==> config.mk <==
export PLATFORM = asap7
export DESIGN_NAME = stream_argmax
export DESIGN_NICKNAME = d
export VERILOG_FILES = /design/src/rtl/stream_argmax_pkg.sv /design/src/rtl/stream_argmax_lane_reduce.sv /design/src/rtl/stream_argmax.sv
export SDC_FILE = /design/constraint.sdc
export NUM_CORES = 1
export LEC_CHECK = 0
export ABC_CLOCK_PERIOD_IN_PS = 535
export BUFFER_PORTS_ARGS = -buffer_cell BUFx2_ASAP7_75t_R
export CAP_MARGIN = 15
export CELL_PAD_IN_SITES_DETAIL_PLACEMENT = 0
export CELL_PAD_IN_SITES_GLOBAL_PLACEMENT = 1
export CORE_MARGIN = 1
export CORE_UTILIZATION = 45
export CORNER = WC
export DETAILED_ROUTE_END_ITERATION = 16
export MAX_ROUTING_LAYER = M5
export PLACE_DENSITY = 0.79
export RECOVER_POWER = 100
export SLEW_MARGIN = 30
export SYNTH_ARGS = -nofsm -noshare
export SYNTH_HDL_FRONTEND = slang
export SYNTH_SLANG_ARGS = --single-unit
==> constraint.sdc <==
# times in ps, capacitances in fF
create_clock -name clk -period 535 [get_ports clk]
set_input_delay 80.25 -clock clk [delete_from_list [all_inputs] [get_ports clk]]
set_output_delay 80.25 -clock clk [all_outputs]
set_load 2 [all_outputs]
==> src/rtl/stream_argmax_pkg.sv <==
// Shared types and helpers for the stream_argmax classification stage.
// Optional margin output is enabled with macro STREAM_ARGMAX_MARGIN_EN.
package stream_argmax_pkg;

  typedef enum logic {
    ACCUM = 1'b0,
    HOLD  = 1'b1
  } state_t;

  // Comparisons are done on sign-extended values so one helper serves any logit width.
  localparam int CMP_W = 32;

  function automatic logic sgt(input logic signed [CMP_W-1:0] a,
                               input logic signed [CMP_W-1:0] b);
    return a > b;
  endfunction

  function automatic logic signed [CMP_W-1:0] smax(input logic signed [CMP_W-1:0] a,
                                                  input logic signed [CMP_W-1:0] b);
    return (b > a) ? b : a;
  endfunction

  function automatic int beats_per_vec(input int size, input int par);
    return size / par;
  endfunction

  function automatic int clog2_min1(input int n);
    return (n > 1) ? $clog2(n) : 1;
  endfunction

endpackage

==> src/rtl/stream_argmax_lane_reduce.sv <==
// Combinational reduction of one input beat to its max value and lane (lowest lane on ties).
// With STREAM_ARGMAX_MARGIN_EN it also produces the beat runner-up.
module stream_argmax_lane_reduce
  import stream_argmax_pkg::*;
#(
  parameter int DATA_W = 8,
  parameter int LANES  = 1,
  parameter int LANE_W = 1
) (
  input  logic signed [DATA_W-1:0] lanes [LANES],
  output logic signed [DATA_W-1:0] beat_max,
  output logic        [LANE_W-1:0] beat_lane
`ifdef STREAM_ARGMAX_MARGIN_EN
  ,
  output logic signed [DATA_W-1:0] beat_second
`endif
);

`ifdef STREAM_ARGMAX_MARGIN_EN
  localparam logic signed [DATA_W-1:0] MIN_VAL = {1'b1, {(DATA_W-1){1'b0}}};
`endif

  always_comb begin
    beat_max  = lanes[0];
    beat_lane = '0;
`ifdef STREAM_ARGMAX_MARGIN_EN
    beat_second = MIN_VAL;
`endif
    for (int l = 1; l < LANES; l++) begin
      if (sgt(CMP_W'(lanes[l]), CMP_W'(beat_max))) begin
`ifdef STREAM_ARGMAX_MARGIN_EN
        beat_second = beat_max;
`endif
        beat_max  = lanes[l];
        beat_lane = LANE_W'(l);
      end
`ifdef STREAM_ARGMAX_MARGIN_EN
      else begin
        beat_second = DATA_W'(smax(CMP_W'(beat_second), CMP_W'(lanes[l])));
      end
`endif
    end
  end

endmodule

==> src/rtl/stream_argmax.sv <==
// Streaming argmax over a signed logit vector: one handshaked (index, max) result per vector.
// Define STREAM_ARGMAX_MARGIN_EN to add data_out_0_margin (max minus runner-up).
module stream_argmax
  import stream_argmax_pkg::*;
#(
  parameter int DATA_IN_0_PRECISION_0       = 8,
  parameter int DATA_IN_0_PRECISION_1       = 3,
  parameter int DATA_IN_0_TENSOR_SIZE_DIM_0 = 10,
  parameter int DATA_IN_0_PARALLELISM_DIM_0 = 1,
  parameter int INDEX_WIDTH                 = clog2_min1(DATA_IN_0_TENSOR_SIZE_DIM_0)
) (
  input  logic                                    clk,
  input  logic                                    rst,
  input  logic signed [DATA_IN_0_PRECISION_0-1:0] data_in_0 [DATA_IN_0_PARALLELISM_DIM_0],
  input  logic                                    data_in_0_valid,
  output logic                                    data_in_0_ready,
  output logic        [INDEX_WIDTH-1:0]           data_out_0,
  output logic signed [DATA_IN_0_PRECISION_0-1:0] data_out_0_max,
  output logic                                    data_out_0_valid,
  input  logic                                    data_out_0_ready
`ifdef STREAM_ARGMAX_MARGIN_EN
  ,
  output logic        [DATA_IN_0_PRECISION_0:0]   data_out_0_margin
`endif
);

  localparam int W      = DATA_IN_0_PRECISION_0;
  localparam int PAR    = DATA_IN_0_PARALLELISM_DIM_0;
  localparam int B      = beats_per_vec(DATA_IN_0_TENSOR_SIZE_DIM_0, PAR);
  localparam int CNT_W  = clog2_min1(B);
  localparam int LANE_W = clog2_min1(PAR);

  if ((DATA_IN_0_TENSOR_SIZE_DIM_0 % PAR) != 0 ||
      DATA_IN_0_PRECISION_1 > DATA_IN_0_PRECISION_0) begin : g_bad_cfg
    $error("stream_argmax: invalid parameter combination");
  end

  state_t                   state;
  logic [CNT_W-1:0]         beat_cnt;
  logic signed [W-1:0]      run_max;
  logic [INDEX_WIDTH-1:0]   run_idx;

  logic signed [W-1:0]      beat_max;
  logic [LANE_W-1:0]        beat_lane;
  logic [INDEX_WIDTH-1:0]   beat_idx;
  logic signed [W-1:0]      nxt_max;
  logic [INDEX_WIDTH-1:0]   nxt_idx;
  logic                     accept;
  logic                     first_beat;
  logic                     last_beat;
  logic                     beat_wins;

  logic                     vld_p1;
  logic [INDEX_WIDTH-1:0]   idx_p1;
  logic signed [W-1:0]      max_p1;

`ifdef STREAM_ARGMAX_MARGIN_EN
  logic signed [W-1:0]      beat_second;
  logic signed [W-1:0]      run_second;
  logic signed [W-1:0]      nxt_second;
  logic [W:0]               margin_p1;
`endif

  stream_argmax_lane_reduce #(
    .DATA_W (W),
    .LANES  (PAR),
    .LANE_W (LANE_W)
  ) u_lane_reduce (
    .lanes       (data_in_0),
    .beat_max    (beat_max),
    .beat_lane   (beat_lane)
`ifdef STREAM_ARGMAX_MARGIN_EN
    ,
    .beat_second (beat_second)
`endif
  );

  // In HOLD a new beat can only enter when the held result leaves in the same cycle.
  assign data_in_0_ready = (state == ACCUM) || data_out_0_ready;
  assign accept          = data_in_0_valid && data_in_0_ready;
  assign first_beat      = (beat_cnt == '0);
  assign last_beat       = (beat_cnt == CNT_W'(B - 1));
  assign beat_idx        = INDEX_WIDTH'(int'(beat_cnt) * PAR + int'(beat_lane));
  assign beat_wins       = sgt(CMP_W'(beat_max), CMP_W'(run_max));

  always_comb begin
    nxt_max = run_max;
    nxt_idx = run_idx;
    if (first_beat || beat_wins) begin
      nxt_max = beat_max;
      nxt_idx = beat_idx;
    end
  end

`ifdef STREAM_ARGMAX_MARGIN_EN
  always_comb begin
    nxt_second = run_second;
    if (first_beat) begin
      nxt_second = beat_second;
    end else if (beat_wins) begin
      nxt_second = W'(smax(CMP_W'(run_max), CMP_W'(beat_second)));
    end else begin
      nxt_second = W'(smax(CMP_W'(run_second), CMP_W'(beat_max)));
    end
  end
`endif

  // Stage p1: result register, loaded on the edge that accepts the last beat.
  always_ff @(posedge clk) begin
    if (rst) begin
      state    <= ACCUM;
      beat_cnt <= '0;
      run_max  <= '0;
      run_idx  <= '0;
      vld_p1   <= 1'b0;
      idx_p1   <= '0;
      max_p1   <= '0;
`ifdef STREAM_ARGMAX_MARGIN_EN
      run_second <= '0;
      margin_p1  <= '0;
`endif
    end else begin
      if (accept) begin
        run_max  <= nxt_max;
        run_idx  <= nxt_idx;
        beat_cnt <= last_beat ? '0 : beat_cnt + 1'b1;
`ifdef STREAM_ARGMAX_MARGIN_EN
        run_second <= nxt_second;
`endif
      end
      if (accept && last_beat) begin
        state  <= HOLD;
        vld_p1 <= 1'b1;
        idx_p1 <= nxt_idx;
        max_p1 <= nxt_max;
`ifdef STREAM_ARGMAX_MARGIN_EN
        margin_p1 <= (W+1)'(nxt_max) - (W+1)'(nxt_second);
`endif
      end else if (state == HOLD && data_out_0_ready) begin
        state  <= ACCUM;
        vld_p1 <= 1'b0;
      end
    end
  end

  assign data_out_0_valid = vld_p1;
  assign data_out_0       = idx_p1;
  assign data_out_0_max   = max_p1;
`ifdef STREAM_ARGMAX_MARGIN_EN
  assign data_out_0_margin = margin_p1;
`endif

endmodule
== Yosys cells after proc, flatten, opt, wreduce, memory -nomap -nowiden ==
Cells that the tools add are included.
Operators by class
  order comparisons: 1
  bitwise operators: 1
  equal/unequal tests: 1
  reduce and logical (&&, ||, !) cells: 7
  multiplexer cells: 5
  $add $sub $neg: 1
Operators by type and width (count)
  $gt A8 B8 Y1: 1
  $mux W4: 2
  $mux W8: 1
  $add A4 B1 Y4 const B: 1
  $eq A4 B4 Y1 const B: 1
  $logic_not A4 Y1: 1
  $logic_and A1 B1 Y1: 3
  $logic_or A1 B1 Y1: 2
  $mux W1: 2
  $reduce_bool A2 Y1: 1
  $not A1 Y1: 1
Storage, ports and cells
  output and inout port bits: 14
  bits in registers: 29
  word-level logic and storage cells: 22

== Longest topological paths before layout ==
Gate-level depths: netlist of run 1.
  depth after elaboration: 5
  gate-level depth with buffers: 8
  mapped depth without buffers: 6

== Modules after synthesis ==
From an unflattened synthesis of run 1, not the netlist that was laid out.
Second synthesis, totals
  cells, all modules: 200
  area total of the unflattened synthesis: 25.136 um^2
By module, submodules not included
  stream_argmax: instances 1, area an instance 24.436 um^2, cells each 190
  stream_argmax_lane_reduce: instances 1, area an instance 0.700 um^2, cells each 10

== Worst setup path before layout of run 1 ==
OpenSTA, ideal clock, no wires.
  path kind: reg2reg
  start point: register run_max[1]
  end point: register run_idx[1]
  arrival time: 411.4 ps
  path buffers: 1
  cell stages (with the launch flop): 8
  setup time: 26.8 ps
  clock period less this slack: 438.2 ps
  required time: 508.2 ps
  setup slack: 96.8 ps
  path through: DFFHQNx1 AO22x1 OR4x1 OR2x2 NAND3x1 AO21x2 OA211x2 BUFx6f
Between the ends
  longest elaborated chain between the ends: 3
Ends and longest elaborated chain
  from (decl): line stream_argmax.sv:40  | logic signed [W-1:0] run_max;
  from (signal assigned): line stream_argmax.sv:124  | run_max <= nxt_max;
  $gt A8 B8 Y1: line stream_argmax_pkg.sv:15  | return a > b;
  $logic_or A1 B1 Y1: line stream_argmax.sv:89  | if (first_beat || beat_wins) begin
  $mux W4: line stream_argmax.sv:89
  to (signal assigned): line stream_argmax.sv:125  | run_idx <= nxt_idx;
  to (decl): line stream_argmax.sv:41  | logic [INDEX_WIDTH-1:0] run_idx;
Every way passes these cells.
A chain may end at the register's enable or synchronous reset.

== Final worst setup path of run 1 ==
  start point: register run_max[6]
  end point: register run_idx[1]
Same word-level chain as after synthesis.

==> results of run 1 <==
==> sequential cells by signal, summed over array words and instances, names as in the netlist <==
| name | cells |
|---|---|
| run_max | 8 |
| run_idx | 4 |
| beat_cnt | 4 |
| data_out_0_max | 8 |
| data_out_0 | 4 |
| state | 1 |
==> worst max path at each step <==
stage / from / to / slack, ps / depth (start not counted)
final: run_max[6] / run_idx[1] / 55 / 6
after global routing: run_max[3] / run_idx[1] / 42 / 6
after CTS: run_max[6] / data_out_0_max[4] / 67 / 6
after detailed placement: run_max[6] / data_out_0_max[4] / 74 / 6
after global placement: run_max[6] / data_out_0_max[3] / 78 / 6
after floorplan: run_max[1] / run_idx[1] / 97 / 7
==> kinds of logic after synthesis <==
kind of cell    count (synthesis)
simple gates                   71
compound gates                 42
buf+inv                        36
flops                          29
xor+xnor                        9
==> cells in the final DEF, fill, tap and decap left out <==
master,netlist,layout
OA211x2_ASAP7_75t_R,5,5
AO21x1_ASAP7_75t_R,12,13
AO22x1_ASAP7_75t_R,3,3
OA21x2_ASAP7_75t_R,3,3
AO221x2_ASAP7_75t_R,1,1
AND4x1_ASAP7_75t_R,1,1
AO221x1_ASAP7_75t_R,8,8
NAND3x1_ASAP7_75t_R,2,2
BUFx10_ASAP7_75t_R,0,1
AND5x1_ASAP7_75t_R,1,1
AO32x1_ASAP7_75t_R,2,2
XNOR2x1_ASAP7_75t_R,5,5
OAI22x1_ASAP7_75t_R,1,1
AOI21x1_ASAP7_75t_R,3,3
DFFHQNx1_ASAP7_75t_R,29,29
OR4x1_ASAP7_75t_R,4,4
AOI22x1_ASAP7_75t_R,1,1
BUFx2_ASAP7_75t_R,7,31
AND3x1_ASAP7_75t_R,20,20
INVx3_ASAP7_75t_R,0,1
AND2x2_ASAP7_75t_R,4,4
NOR2x1_ASAP7_75t_R,23,23
NAND2x1_ASAP7_75t_R,6,7
OR2x2_ASAP7_75t_R,6,6
AOI211x1_ASAP7_75t_R,1,1
XOR2x2_ASAP7_75t_R,1,1
INVx1_ASAP7_75t_R,20,20
OR3x1_ASAP7_75t_R,3,3
AO21x2_ASAP7_75t_R,2,1
XOR2x1_ASAP7_75t_R,3,3
==> per-stage QoR <==
stage / cell area [um2] / setup slack, ps
4_1_cts: 26.38 / 67.33
3_3_place_gp: 25.73 / 77.57
2_1_floorplan: 23.88 / 96.76
6_report: 26.30 / 54.76
5_1_grt: 26.30 / 41.73
3_5_place_dp: 25.73 / 74.50
==> layout make-up <==
type | count | share of cell area [%]
flip-flops and latches | 29 | 32.15
clock buffers | 6 | 2.162
clock inverters | 1 | 0.2772
well taps | 52 | 5.765
repair buffers | 26 | 7.206
inverters | 20 | 3.326
multi-input cells | 122 | 49.11
==> where the power goes <==
part	total, mW	switching, mW	internal, mW
registers	0.0581	0.00410	0.0539
logic	0.0219	0.0112	0.0104
clock network	0.0316	0.0174	0.0142
==> routing by layer <==
metal / wire length, um / up-vias / share of wire [%] / GRT usage [%]
M7: 0 / - / 0 / -
M6: 0 / 0 / 0 / -
M5: 16 / 0 / 3.9 / 2.219
M4: 25 / 16 / 6.0 / 2.691
M3: 184 / 66 / 44 / 11.15
M2: 187 / 903 / 45 / 14.43
M1: - / 656 / - / -
==> tightest hold or removal path: stages <==
cell and delay (ps):
BUFx2_ASAP7_75t_R 19, OR2x2_ASAP7_75t_R 30, AOI21x1_ASAP7_75t_R 16
==> reports/qor.log, run 1 <==
[synth] Post-synth top flop DFFHQNx1_ASAP7_75t_R
[placement] gp weighted congestion 0.5632
[global_route] global-route wire length before repair 695 um
[clock_tree] clock latency on the worst-skew pair 76 ps
[synth] dominant combinational cell family by area after synthesis simple AND/OR/NAND/NOR gates
[floorplanning] cell row count 26
[setup_path] startpoint types flip-flop
[cells_and_area] non-filler instance count after layout 256
[synth] top cell type by total area after synthesis DFFHQNx1_ASAP7_75t_R
[synth] most frequent cell after synthesis DFFHQNx1_ASAP7_75t_R
[cells_and_area] fill cell instance count of the final layout 271
[synth] synthesized netlist cell count 187
[clock_tree] total of cells resized after clock tree synthesis 0
[timing] slew of the pin with the lowest slew margin 146.1 ps
[clock_tree] number of buffers inserted by post-CTS setup repair 0
[route] Routed WL per cell 1.617 um
[clock_tree] number of clock sinks 29
[timing] Relative slew margins 54.34%
[floorplanning] initial cell density of the core 47.01%
[worst_hold_path] number of stages on the worst hold path 3
[global_route] GRT Util Overall 8.085%
[timing] unrepaired setup endpoints after global routing no
[timing] Setup TNS Final 0 ps
[clock_tree] hold_buf cts 0
[worst_hold_path] end point of the worst hold path state
[synth] Simple-Gate Fraction of Synth Area 27.29%
[floorplanning] horizontal die dimension 9.284 um
[cells_and_area] number of nets at the end of the flow 216
[clock_tree] Num CTS Buffers 5
[synth] flop and latch count out of synthesis 29
[placement] placed wire-length estimate 321 um
[placement] number of port buffers 25
[synth] Mapped Nets 199
[cells_and_area] share of post-route cells with drive strength above 1 26.47%
[global_route] vias in the first global route 1568
[cells_and_area] Layout area overhead 10.13%
[synth] Synth top area share 35.41%
[power] total chip power 111.6 uW
[global_route] pin count of the biggest net entering global routing 16
[synth] asr flop ratio synth 0%
[setup_path] Worst R2R Path Depth 6
[placement] cell total after placement 249
[timing] maximum clock frequency 2.082 GHz
[synth] sequential-to-total area share from yosys stat 35.41%
[clock_tree] maximum clock path buffer count 2
[route] DRC violation count after routing 0
[synth] leading post-synthesis cells by instance count 29 x DFFHQNx1_ASAP7_75t_R, 23 x NOR2x1_ASAP7_75t_R, 20 x AND3x1_ASAP7_75t_R, 20 x INVx1_ASAP7_75t_R, 12 x AO21x1_ASAP7_75t_R
[timing] Clock Skew 8.654 ps
[power] Pleak 299.3 nW
[timing] Final Hold Fails 0
[synth] Yosys warning count 1
[timing] final setup violating endpoints 0
[timing] fin crit share 89.77%
[synth] post-synthesis adder-cell area fraction 0%
[setup_path] crit-path cells XOR2x1 > AND5x1 > AO221x2 > NAND3x1 > AO21x1 > OA211x2
[route] number of optimization iterations in the first detailed-route pass 3
[cells_and_area] post-layout utilization of the core 51.78%
[global_route] sum of overflow across all layers after global routing 0
[run_status] run status completed
[setup_path] cell family with most CP delay compound AO/OA/AOI/OAI gates
[setup_path] worst flop-to-flop path startpoint run_max[6]
[synth] Yosys cell types 32
[power] VDD IR-drop max 0.0009404 V
[synth] post-synthesis average cell area 0.1277 um2
[route] total via count after detailed routing 1641
[cells_and_area] antenna diode count 0
[run] count of max-cap constraint violations 0
[timing] max-slew violation count 0
[cells_and_area] area of the multi-input gates 12.92 um2
[worst_hold_path] class of the worst hold path primary input to flip-flop
[cells_and_area] sequential cell area 8.456 um2
[route] starting DRC count in detailed routing 53
[worst_hold_path] startpoint of the most critical hold path data_out_0_ready
[setup_path] worst path arrival time 536 ps
[setup_path] buffer and inverter count on the worst path 0
[timing] Fin Hold WS 41.66 ps
[synth] leading post-synthesis cells by cell area DFFHQNx1_ASAP7_75t_R 35%, NOR2x1_ASAP7_75t_R 8.4%, AND3x1_ASAP7_75t_R 7.3%, AO221x1_ASAP7_75t_R 4.9%, AO21x1_ASAP7_75t_R 4.4%
[setup_path] worst-path maximum fanout 9
[floorplanning] floorplan die height 9.284 um
[route] drt via density 6.410
[clock_tree] clock slew at reported path FFs 48 ps
[setup_path] R2R Path End run_idx[1]
[synth] post-synth design cell area 23.88 um2
[setup_path] worst-path cell with the longest stage delay DFFHQNx1_ASAP7_75t_R
[clock_tree] TritonCTS clock tree done
[setup_path] critical path type flip-flop to flip-flop
[timing] minimum period implied by the final worst setup slack 480.2 ps
[setup_path] CP Capture Type flip-flop
[setup_path] Crit path required time 591 ps
[route] total wire length 414 um
[power] total power divided by cell area 4242 nW/um2
[synth] parity-gate share of the synthesized area counting xor and xnor cells 6.532%
[floorplanning] Die Area 86.19 um2
[setup_path] slack of the worst reg-to-reg path 55 ps
[floorplanning] I/O pin total 26
[synth] fraction of the mapped netlist area in compound gates 20.57%
[route] Final ANT Viol Nets 0
[clock_tree] CTS H-tree depth 2
[setup_path] crit-path max cell delay 126 ps
[clock_tree] Root Driver BUFx2_ASAP7_75t_R
[floorplanning] core box area 50.80 um2
No activity file was read; power rests on OpenSTA's default activity.
==> run 2, diff against run 1 <==
--- a/config.mk
+++ b/config.mk
@@ -20,4 +20,6 @@
 export SLEW_MARGIN = 30
 export SYNTH_ARGS = -nofsm -noshare
 export SYNTH_HDL_FRONTEND = slang
+export SYNTH_HIERARCHICAL = 1
+export SYNTH_MINIMUM_KEEP_SIZE = 0
 export SYNTH_SLANG_ARGS = --single-unit
==> constraint.sdc (replaced) <==
# times in ps, capacitances in fF
create_clock -name clk -period 535 [get_ports clk]
set_input_delay 53.5 -clock clk [delete_from_list [all_inputs] [get_ports clk]]
set_output_delay 53.5 -clock clk [all_outputs]
set_load 2 [all_outputs]
==> run 2 against run 1 <==
Against the previous run: core utilization fell by 0.66 points; clock skew decreased by 1.3 ps; wire length grew 8.2%; synthesized area grew 5.3%; final cell count is 4.3% higher; sequential share of layout area down 1.5 points; global-route usage increased by 0.38 points; flip-flop and latch count unchanged; cell area up 4.8%; non-clock buffer count is 1 higher; fmax fell by 5.3%; clock-buffer cell count is 2 higher; largest power group unchanged.
==> reports/qor.log, run 2 <==
[power] total chip power 111.3 uW
[setup_path] CP Capture Type flip-flop
[synth] sequential-to-total area share from yosys stat 33.64%
[synth] Mapped Nets 212
[setup_path] worst-path maximum fanout 20
[route] M3 routed WL 206 um
[route] total via count after detailed routing 1746
[synth] Yosys warning count 33
[setup_path] launching element of the worst setup path run_max[4]
[clock_tree] total of cells resized after clock tree synthesis 0
[run] count of max-cap constraint violations 0
[synth] post-synth design cell area 25.14 um2
[timing] final setup violating endpoints 0
[cells_and_area] non-filler instance count after layout 267
[power] clock network fraction of design power 32.3%
[run_status] run status completed
[timing] Clock Skew 7.344 ps
[route] Routed WL per cell 1.678 um
[global_route] vias in the first global route 1608
[cells_and_area] Layout area overhead 9.687%
[route] sum of M4 wire segment lengths after detailed routing 37 um
[cells_and_area] most common cell after layout, fill and taps aside BUFx2_ASAP7_75t_R
[floorplanning] Die Area 89.74 um2
[timing] minimum period implied by the final worst setup slack 506.9 ps
[clock_tree] maximum clock path buffer count 2
[power] Pleak 334.6 nW
[route] number of optimization iterations in the first detailed-route pass 4
[synth] flop and latch count out of synthesis 29
[power] Pint 80.80 uW
[placement] cell total after placement 259
[setup_path] critical path type flip-flop to flip-flop
[route] starting DRC count in detailed routing 56
[worst_hold_path] class of the worst hold path primary input to flip-flop
[timing] Relative slew margins 36.79%
[synth] top cell type by total area after synthesis DFFHQNx1_ASAP7_75t_R
[global_route] pin count of the biggest net entering global routing 21
[floorplanning] horizontal die dimension 9.473 um
[clock_tree] number of clock sinks 29
[placement] number of port buffers 25
[route] total routed wire length on the M2 layer 188 um
[clock_tree] Num CTS Buffers 5
[floorplanning] floorplan die height 9.473 um
[synth] Synth top area share 33.64%
[timing] Final Hold Fails 0
[timing] max-slew violation count 0
[cells_and_area] share of post-route cells with drive strength above 1 38.97%
[floorplanning] initial cell density of the core 46.61%
[power] relative contribution of combinational cells to total power 18.1%
[synth] post-synthesis average cell area 0.1257 um2
[timing] fin crit share 94.74%
[setup_path] Crit path required time 586 ps
[clock_tree] clock latency on the worst-skew pair 73 ps
[synth] Yosys cell types 33
[setup_path] worst path arrival time 558 ps
[route] drt via density 6.539
[timing] Setup TNS Final 0 ps
[route] total wire length 448 um
[placement] placed wire-length estimate 326.3 um
[synth] Post-synth top flop DFFHQNx1_ASAP7_75t_R
[global_route] global-route wire length before repair 738 um
[floorplanning] I/O pin total 26
[synth] leading post-synthesis cells by instance count 29 x DFFHQNx1_ASAP7_75t_R, 22 x NOR2x1_ASAP7_75t_R, 21 x INVx1_ASAP7_75t_R
[worst_hold_path] startpoint of the most critical hold path data_out_0_ready
[power] Sequential Power Share 49.6%
[synth] asr flop ratio synth 0%
[synth] leading post-synthesis cells by cell area DFFHQNx1_ASAP7_75t_R 34%, NOR2x1_ASAP7_75t_R 7.7%, AO221x2_ASAP7_75t_R 6.4%, AND3x1_ASAP7_75t_R 4.9%, AND4x1_ASAP7_75t_R 4.9%
[timing] slew of the pin with the lowest slew margin 202.3 ps
[route] DRC violation count after routing 0
[clock_tree] TritonCTS clock tree done
[setup_path] startpoint types flip-flop
[power] Switch Pwr 30.19 uW
[clock_tree] CTS H-tree depth 2
[setup_path] slack of the worst reg-to-reg path 28 ps
[setup_path] worst flop-to-flop path startpoint run_max[4]
[timing] maximum clock frequency 1.973 GHz
[global_route] sum of overflow across all layers after global routing 0
[floorplanning] core box area 53.93 um2
[route] Final ANT Viol Nets 0
[cells_and_area] antenna diode count 0
[power] total power divided by cell area 4038 nW/um2
[synth] most frequent cell after synthesis DFFHQNx1_ASAP7_75t_R
[floorplanning] cell row count 27
[clock_tree] number of buffers inserted by post-CTS setup repair 0
[power] VDD IR-drop max 0.001124 V
[cells_and_area] number of nets at the end of the flow 224
[clock_tree] Root Driver BUFx2_ASAP7_75t_R
[cells_and_area] post-layout utilization of the core 51.12%
[cells_and_area] most frequent cells in the layout 31 x BUFx2_ASAP7_75t_R, 29 x DFFHQNx1_ASAP7_75t_R, 22 x NOR2x1_ASAP7_75t_R
[synth] synthesized netlist cell count 200
[power] switching fraction of total power 27.12%
[clock_tree] hold_buf cts 0
[clock_tree] clock slew at reported path FFs 45 ps
[timing] unrepaired setup endpoints after global routing no
[global_route] GRT Util Overall 8.463%
[placement] gp weighted congestion 0.5412
run 2: cell types whose count changed after synthesis, sizes merged, moves of 3 or more:
cell   previous run  this run
AND2              4         9
AND3             20        14
AND4              1        14
AO21             14        17
BUF              16        22
OA211             5         1
XOR2              4         7
run 2: kinds of logic after synthesis:
logic type,after synthesis,share of synthesized area [%]
AO/OA/AOI/OAI,38,18.39
XOR/XNOR,11,7.077
adder cells (fa/ha/maj),2,1.044
buffers and inverters,43,11.08
flip-flops,29,33.64
other,1,0.1740
AND/OR/NAND/NOR,76,28.60
run 2: worst paths after layout:
path / to / depth (start not counted)
worst max-delay path: run_max[0] / 7
worst min-delay path: state / 3
worst max register to register: run_max[0] / 7
worst min register to register: data_out_0[2] / 2
run 2: cell type report:
class	instances	area, um2
flip-flops and latches	29	8.456
multi-input cells	127	13.79
fillers	301	26.36
repair buffers	27	1.983
tie cells	1	0.04374
inverters	21	0.9185
well taps	54	1.575
clock buffers	8	0.8019
run 2: stage by stage:
| step | instance area [um2] | hold slack [ps] | worst slack [ps] |
|---|---|---|---|
| floorplan | 25.14 | 86.86 | 77.22 |
| global placement | 26.83 | 94.37 | 53.56 |
| detailed placement | 26.83 | 94.94 | 42.01 |
| CTS | 27.63 | 17.61 | 33.26 |
| global route | 27.57 | 14.70 | 20.72 |
| finish | 27.57 | 17.78 | 28.14 |
run 2: per-layer routing:
metal	track usage [%]	part of all wire, %	up-vias
M7	-	0	-
M4	1.850	8.3	21
M2	15.05	42	930
M1	-	-	703
M5	2.610	3.6	0
M3	12.23	46	92
M6	-	0	0
run 2: worst max-delay path, cell delays in order, from the launching register on:
cell,delay (ps)
DFFHQNx1_ASAP7_75t_R,110
XOR2x2_ASAP7_75t_R,54
OA211x2_ASAP7_75t_R,61
AO32x1_ASAP7_75t_R,54
AOI221x1_ASAP7_75t_R,48
BUFx3_ASAP7_75t_R,69
AND4x2_ASAP7_75t_R,60
AO21x1_ASAP7_75t_R,25
run 2: power groups by stage:
stage               registers, mW  logic (mW)  clock network, mW
CTS                        0.0552      0.0202             0.0368
global placement           0.0572      0.0199                  0
finish                     0.0552      0.0202             0.0360
global route               0.0553      0.0210             0.0381
detailed placement         0.0573      0.0201                  0
floorplan                  0.0570      0.0197                  0
==> run 3, diff against run 2 <==
--- a/config.mk
+++ b/config.mk
@@ -16,7 +16,6 @@
 export DETAILED_ROUTE_END_ITERATION = 16
 export MAX_ROUTING_LAYER = M5
 export PLACE_DENSITY = 0.79
-export RECOVER_POWER = 100
 export SLEW_MARGIN = 30
 export SYNTH_ARGS = -nofsm -noshare
 export SYNTH_HDL_FRONTEND = slang
==> run 3 against run 2 <==
Against the previous run: combinational power is essentially flat; sequential power hardly changed; flip-flop and latch count is the same; global-route usage did not move; register-to-register slack hardly changed; critical path depth stayed put; via count is 0.34% lower; power about the same; clock skew is essentially flat; critical path type unchanged; largest power group unchanged; highest routed layer unchanged.
==> reports/qor.log, run 3 (same netlist as run 2, synthesis figures left out) <==
[clock_tree] Root Driver BUFx2_ASAP7_75t_R
[clock_tree] Num CTS Buffers 5
[clock_tree] number of buffers inserted by post-CTS setup repair 0
[cells_and_area] sequential cell area 8.456 um2
[cells_and_area] share of post-route cells with drive strength above 1 38.97%
[timing] maximum clock frequency 1.975 GHz
[placement] Cell Area, Placed 26.83 um2
[route] M3 routed WL 206 um
[timing] Final Hold Fails 0
[setup_path] slack of the worst reg-to-reg path 29 ps
[floorplanning] core box area 53.93 um2
[global_route] sum of overflow across all layers after global routing 0
[clock_tree] maximum clock path buffer count 2
[route] Final ANT Viol Nets 0
[setup_path] CP Capture Type flip-flop
[clock_tree] clock slew at reported path FFs 45 ps
[clock_tree] clock latency on the worst-skew pair 73 ps
[setup_path] crit-path max cell delay 110 ps
[worst_hold_path] class of the worst hold path primary input to flip-flop
[timing] unrepaired setup endpoints after global routing no
[timing] slew of the pin with the lowest slew margin 202.4 ps
[clock_tree] TritonCTS clock tree done
[timing] max-slew violation count 0
[clock_tree] total of cells resized after clock tree synthesis 0
[cells_and_area] number of nets at the end of the flow 224
[cells_and_area] Layout area overhead 9.918%
[setup_path] buffer and inverter count on the worst path 1
[setup_path] cell family with most CP delay compound AO/OA/AOI/OAI gates
[power] Pleak 335.8 nW
[setup_path] worst-path maximum fanout 20
[placement] number of port buffers 25
[floorplanning] floorplan die height 9.473 um
[global_route] global-route wire length before repair 738 um
[route] total via count after detailed routing 1740
[global_route] GRT Util Overall 8.463%
[timing] final setup violating endpoints 0
[route] drt via density 6.517
[floorplanning] Die Area 89.74 um2
[cells_and_area] post-route cell area 27.63 um2
[timing] Relative slew margins 36.74%
[setup_path] worst path arrival time 557 ps
[clock_tree] hold_buf cts 0
[cells_and_area] most frequent cells in the layout 31 x BUFx2_ASAP7_75t_R, 29 x DFFHQNx1_ASAP7_75t_R, 22 x NOR2x1_ASAP7_75t_R
[route] starting DRC count in detailed routing 51
[cells_and_area] area of the multi-input gates 13.85 um2
[placement] gp weighted congestion 0.5412
[route] Routed WL per cell 1.670 um
[worst_hold_path] end point of the worst hold path state
[cells_and_area] most common cell after layout, fill and taps aside BUFx2_ASAP7_75t_R
[setup_path] startpoint types flip-flop
[route] number of optimization iterations in the first detailed-route pass 3
[floorplanning] cell row count 27
[placement] placed wire-length estimate 326.3 um
[setup_path] R2R Path End run_max[0]
[run] count of max-cap constraint violations 0
[clock_tree] number of clock sinks 29
[floorplanning] I/O pin total 26
[power] VDD IR-drop max 0.001122 V
[run_status] run status completed
[power] total power divided by cell area 4032 nW/um2
[clock_tree] CTS H-tree depth 2
[worst_hold_path] startpoint of the most critical hold path data_out_0_ready
[route] DRC violation count after routing 0
[timing] minimum period implied by the final worst setup slack 506.5 ps
[worst_hold_path] number of stages on the worst hold path 3
[setup_path] critical path type flip-flop to flip-flop
[setup_path] crit-path cells XOR2x2 > OA211x2 > AO32x1 > AOI221x1 > BUFx3 > AND4x2 > AO21x1
[timing] fin crit share 94.66%
[route] total wire length 446 um
[route] total routed wire length on the M2 layer 179 um
[floorplanning] horizontal die dimension 9.473 um
[global_route] vias in the first global route 1608
[cells_and_area] fill cell instance count of the final layout 301
[timing] Setup TNS Final 0 ps
[setup_path] worst flop-to-flop path startpoint run_max[4]
[cells_and_area] antenna diode count 0
[timing] Clock Skew 7.365 ps
[setup_path] Worst R2R Path Depth 7
[route] sum of M4 wire segment lengths after detailed routing 43 um
[setup_path] Crit path required time 585 ps
[global_route] pin count of the biggest net entering global routing 21
[setup_path] worst-path cell with the longest stage delay DFFHQNx1_ASAP7_75t_R
[floorplanning] initial cell density of the core 46.61%
run 3: changes by cell type in the layout (fill, tap and decap cells not counted):
cell / previous run / this run
AND2x4_ASAP7_75t_R: 0 / 1
AND2x2_ASAP7_75t_R: 9 / 8
run 3: stage by stage:
stage	setup WS (ps)	cells	hold slack [ps]	utilization, %	total power, mW
floorplan	77.22	200	86.86	-	0.07663
CTS	33.26	267	17.61	51.23	0.1122
finish	28.54	267	18.91	51.23	0.1114
global route	21.02	267	15.92	51.23	0.1145
detailed placement	42.01	259	94.94	49.74	0.07736
global placement	53.56	259	94.37	49.74	0.07710
run 3: worst max path at each step:
stage / startpoint / endpoint / slack [ps] / cells past startpoint
5_1_grt: run_max[4] / run_max[0] / 21 / 7
4_1_cts: run_max[4] / run_max[0] / 33 / 7
2_1_floorplan: run_max[4] / run_max[1] / 77 / 7
3_5_place_dp: run_max[4] / run_max[0] / 42 / 7
6_report: run_max[4] / run_max[0] / 29 / 7
3_3_place_gp: run_max[4] / run_max[0] / 54 / 7
run 3: area by class of cell:
type                            count  area share (%)
Multi-Input combinational cell    127           50.13
Sequential cell                    29           30.61
Timing Repair Buffer               27           7.177
Tap cell                           54           5.699
Inverter                           21           3.325
Clock buffer                        8           2.902
Tie cell                            1          0.1583
run 3: where the power goes:
part | internal (mW) | switching, mW | total [mW]
Clock | 0.0188 | 0.0171 | 0.0360
Sequential | 0.0526 | 0.00252 | 0.0552
Combinational | 0.00945 | 0.0105 | 0.0202
run 3: worst min-delay path: cells and delay by family:
family	cells	cell delay (ps)
simple gates	1	30
buf+inv	1	18
compound gates	1	16
run 3: metal layers:
layer	vias up	share of wire, %	GRT usage, %
M4	19	9.6	1.850
M5	0	3.6	2.610
M6	0	0	-
M2	912	40	15.05
M7	-	0	-
M1	703	-	-
M3	106	46	12.23
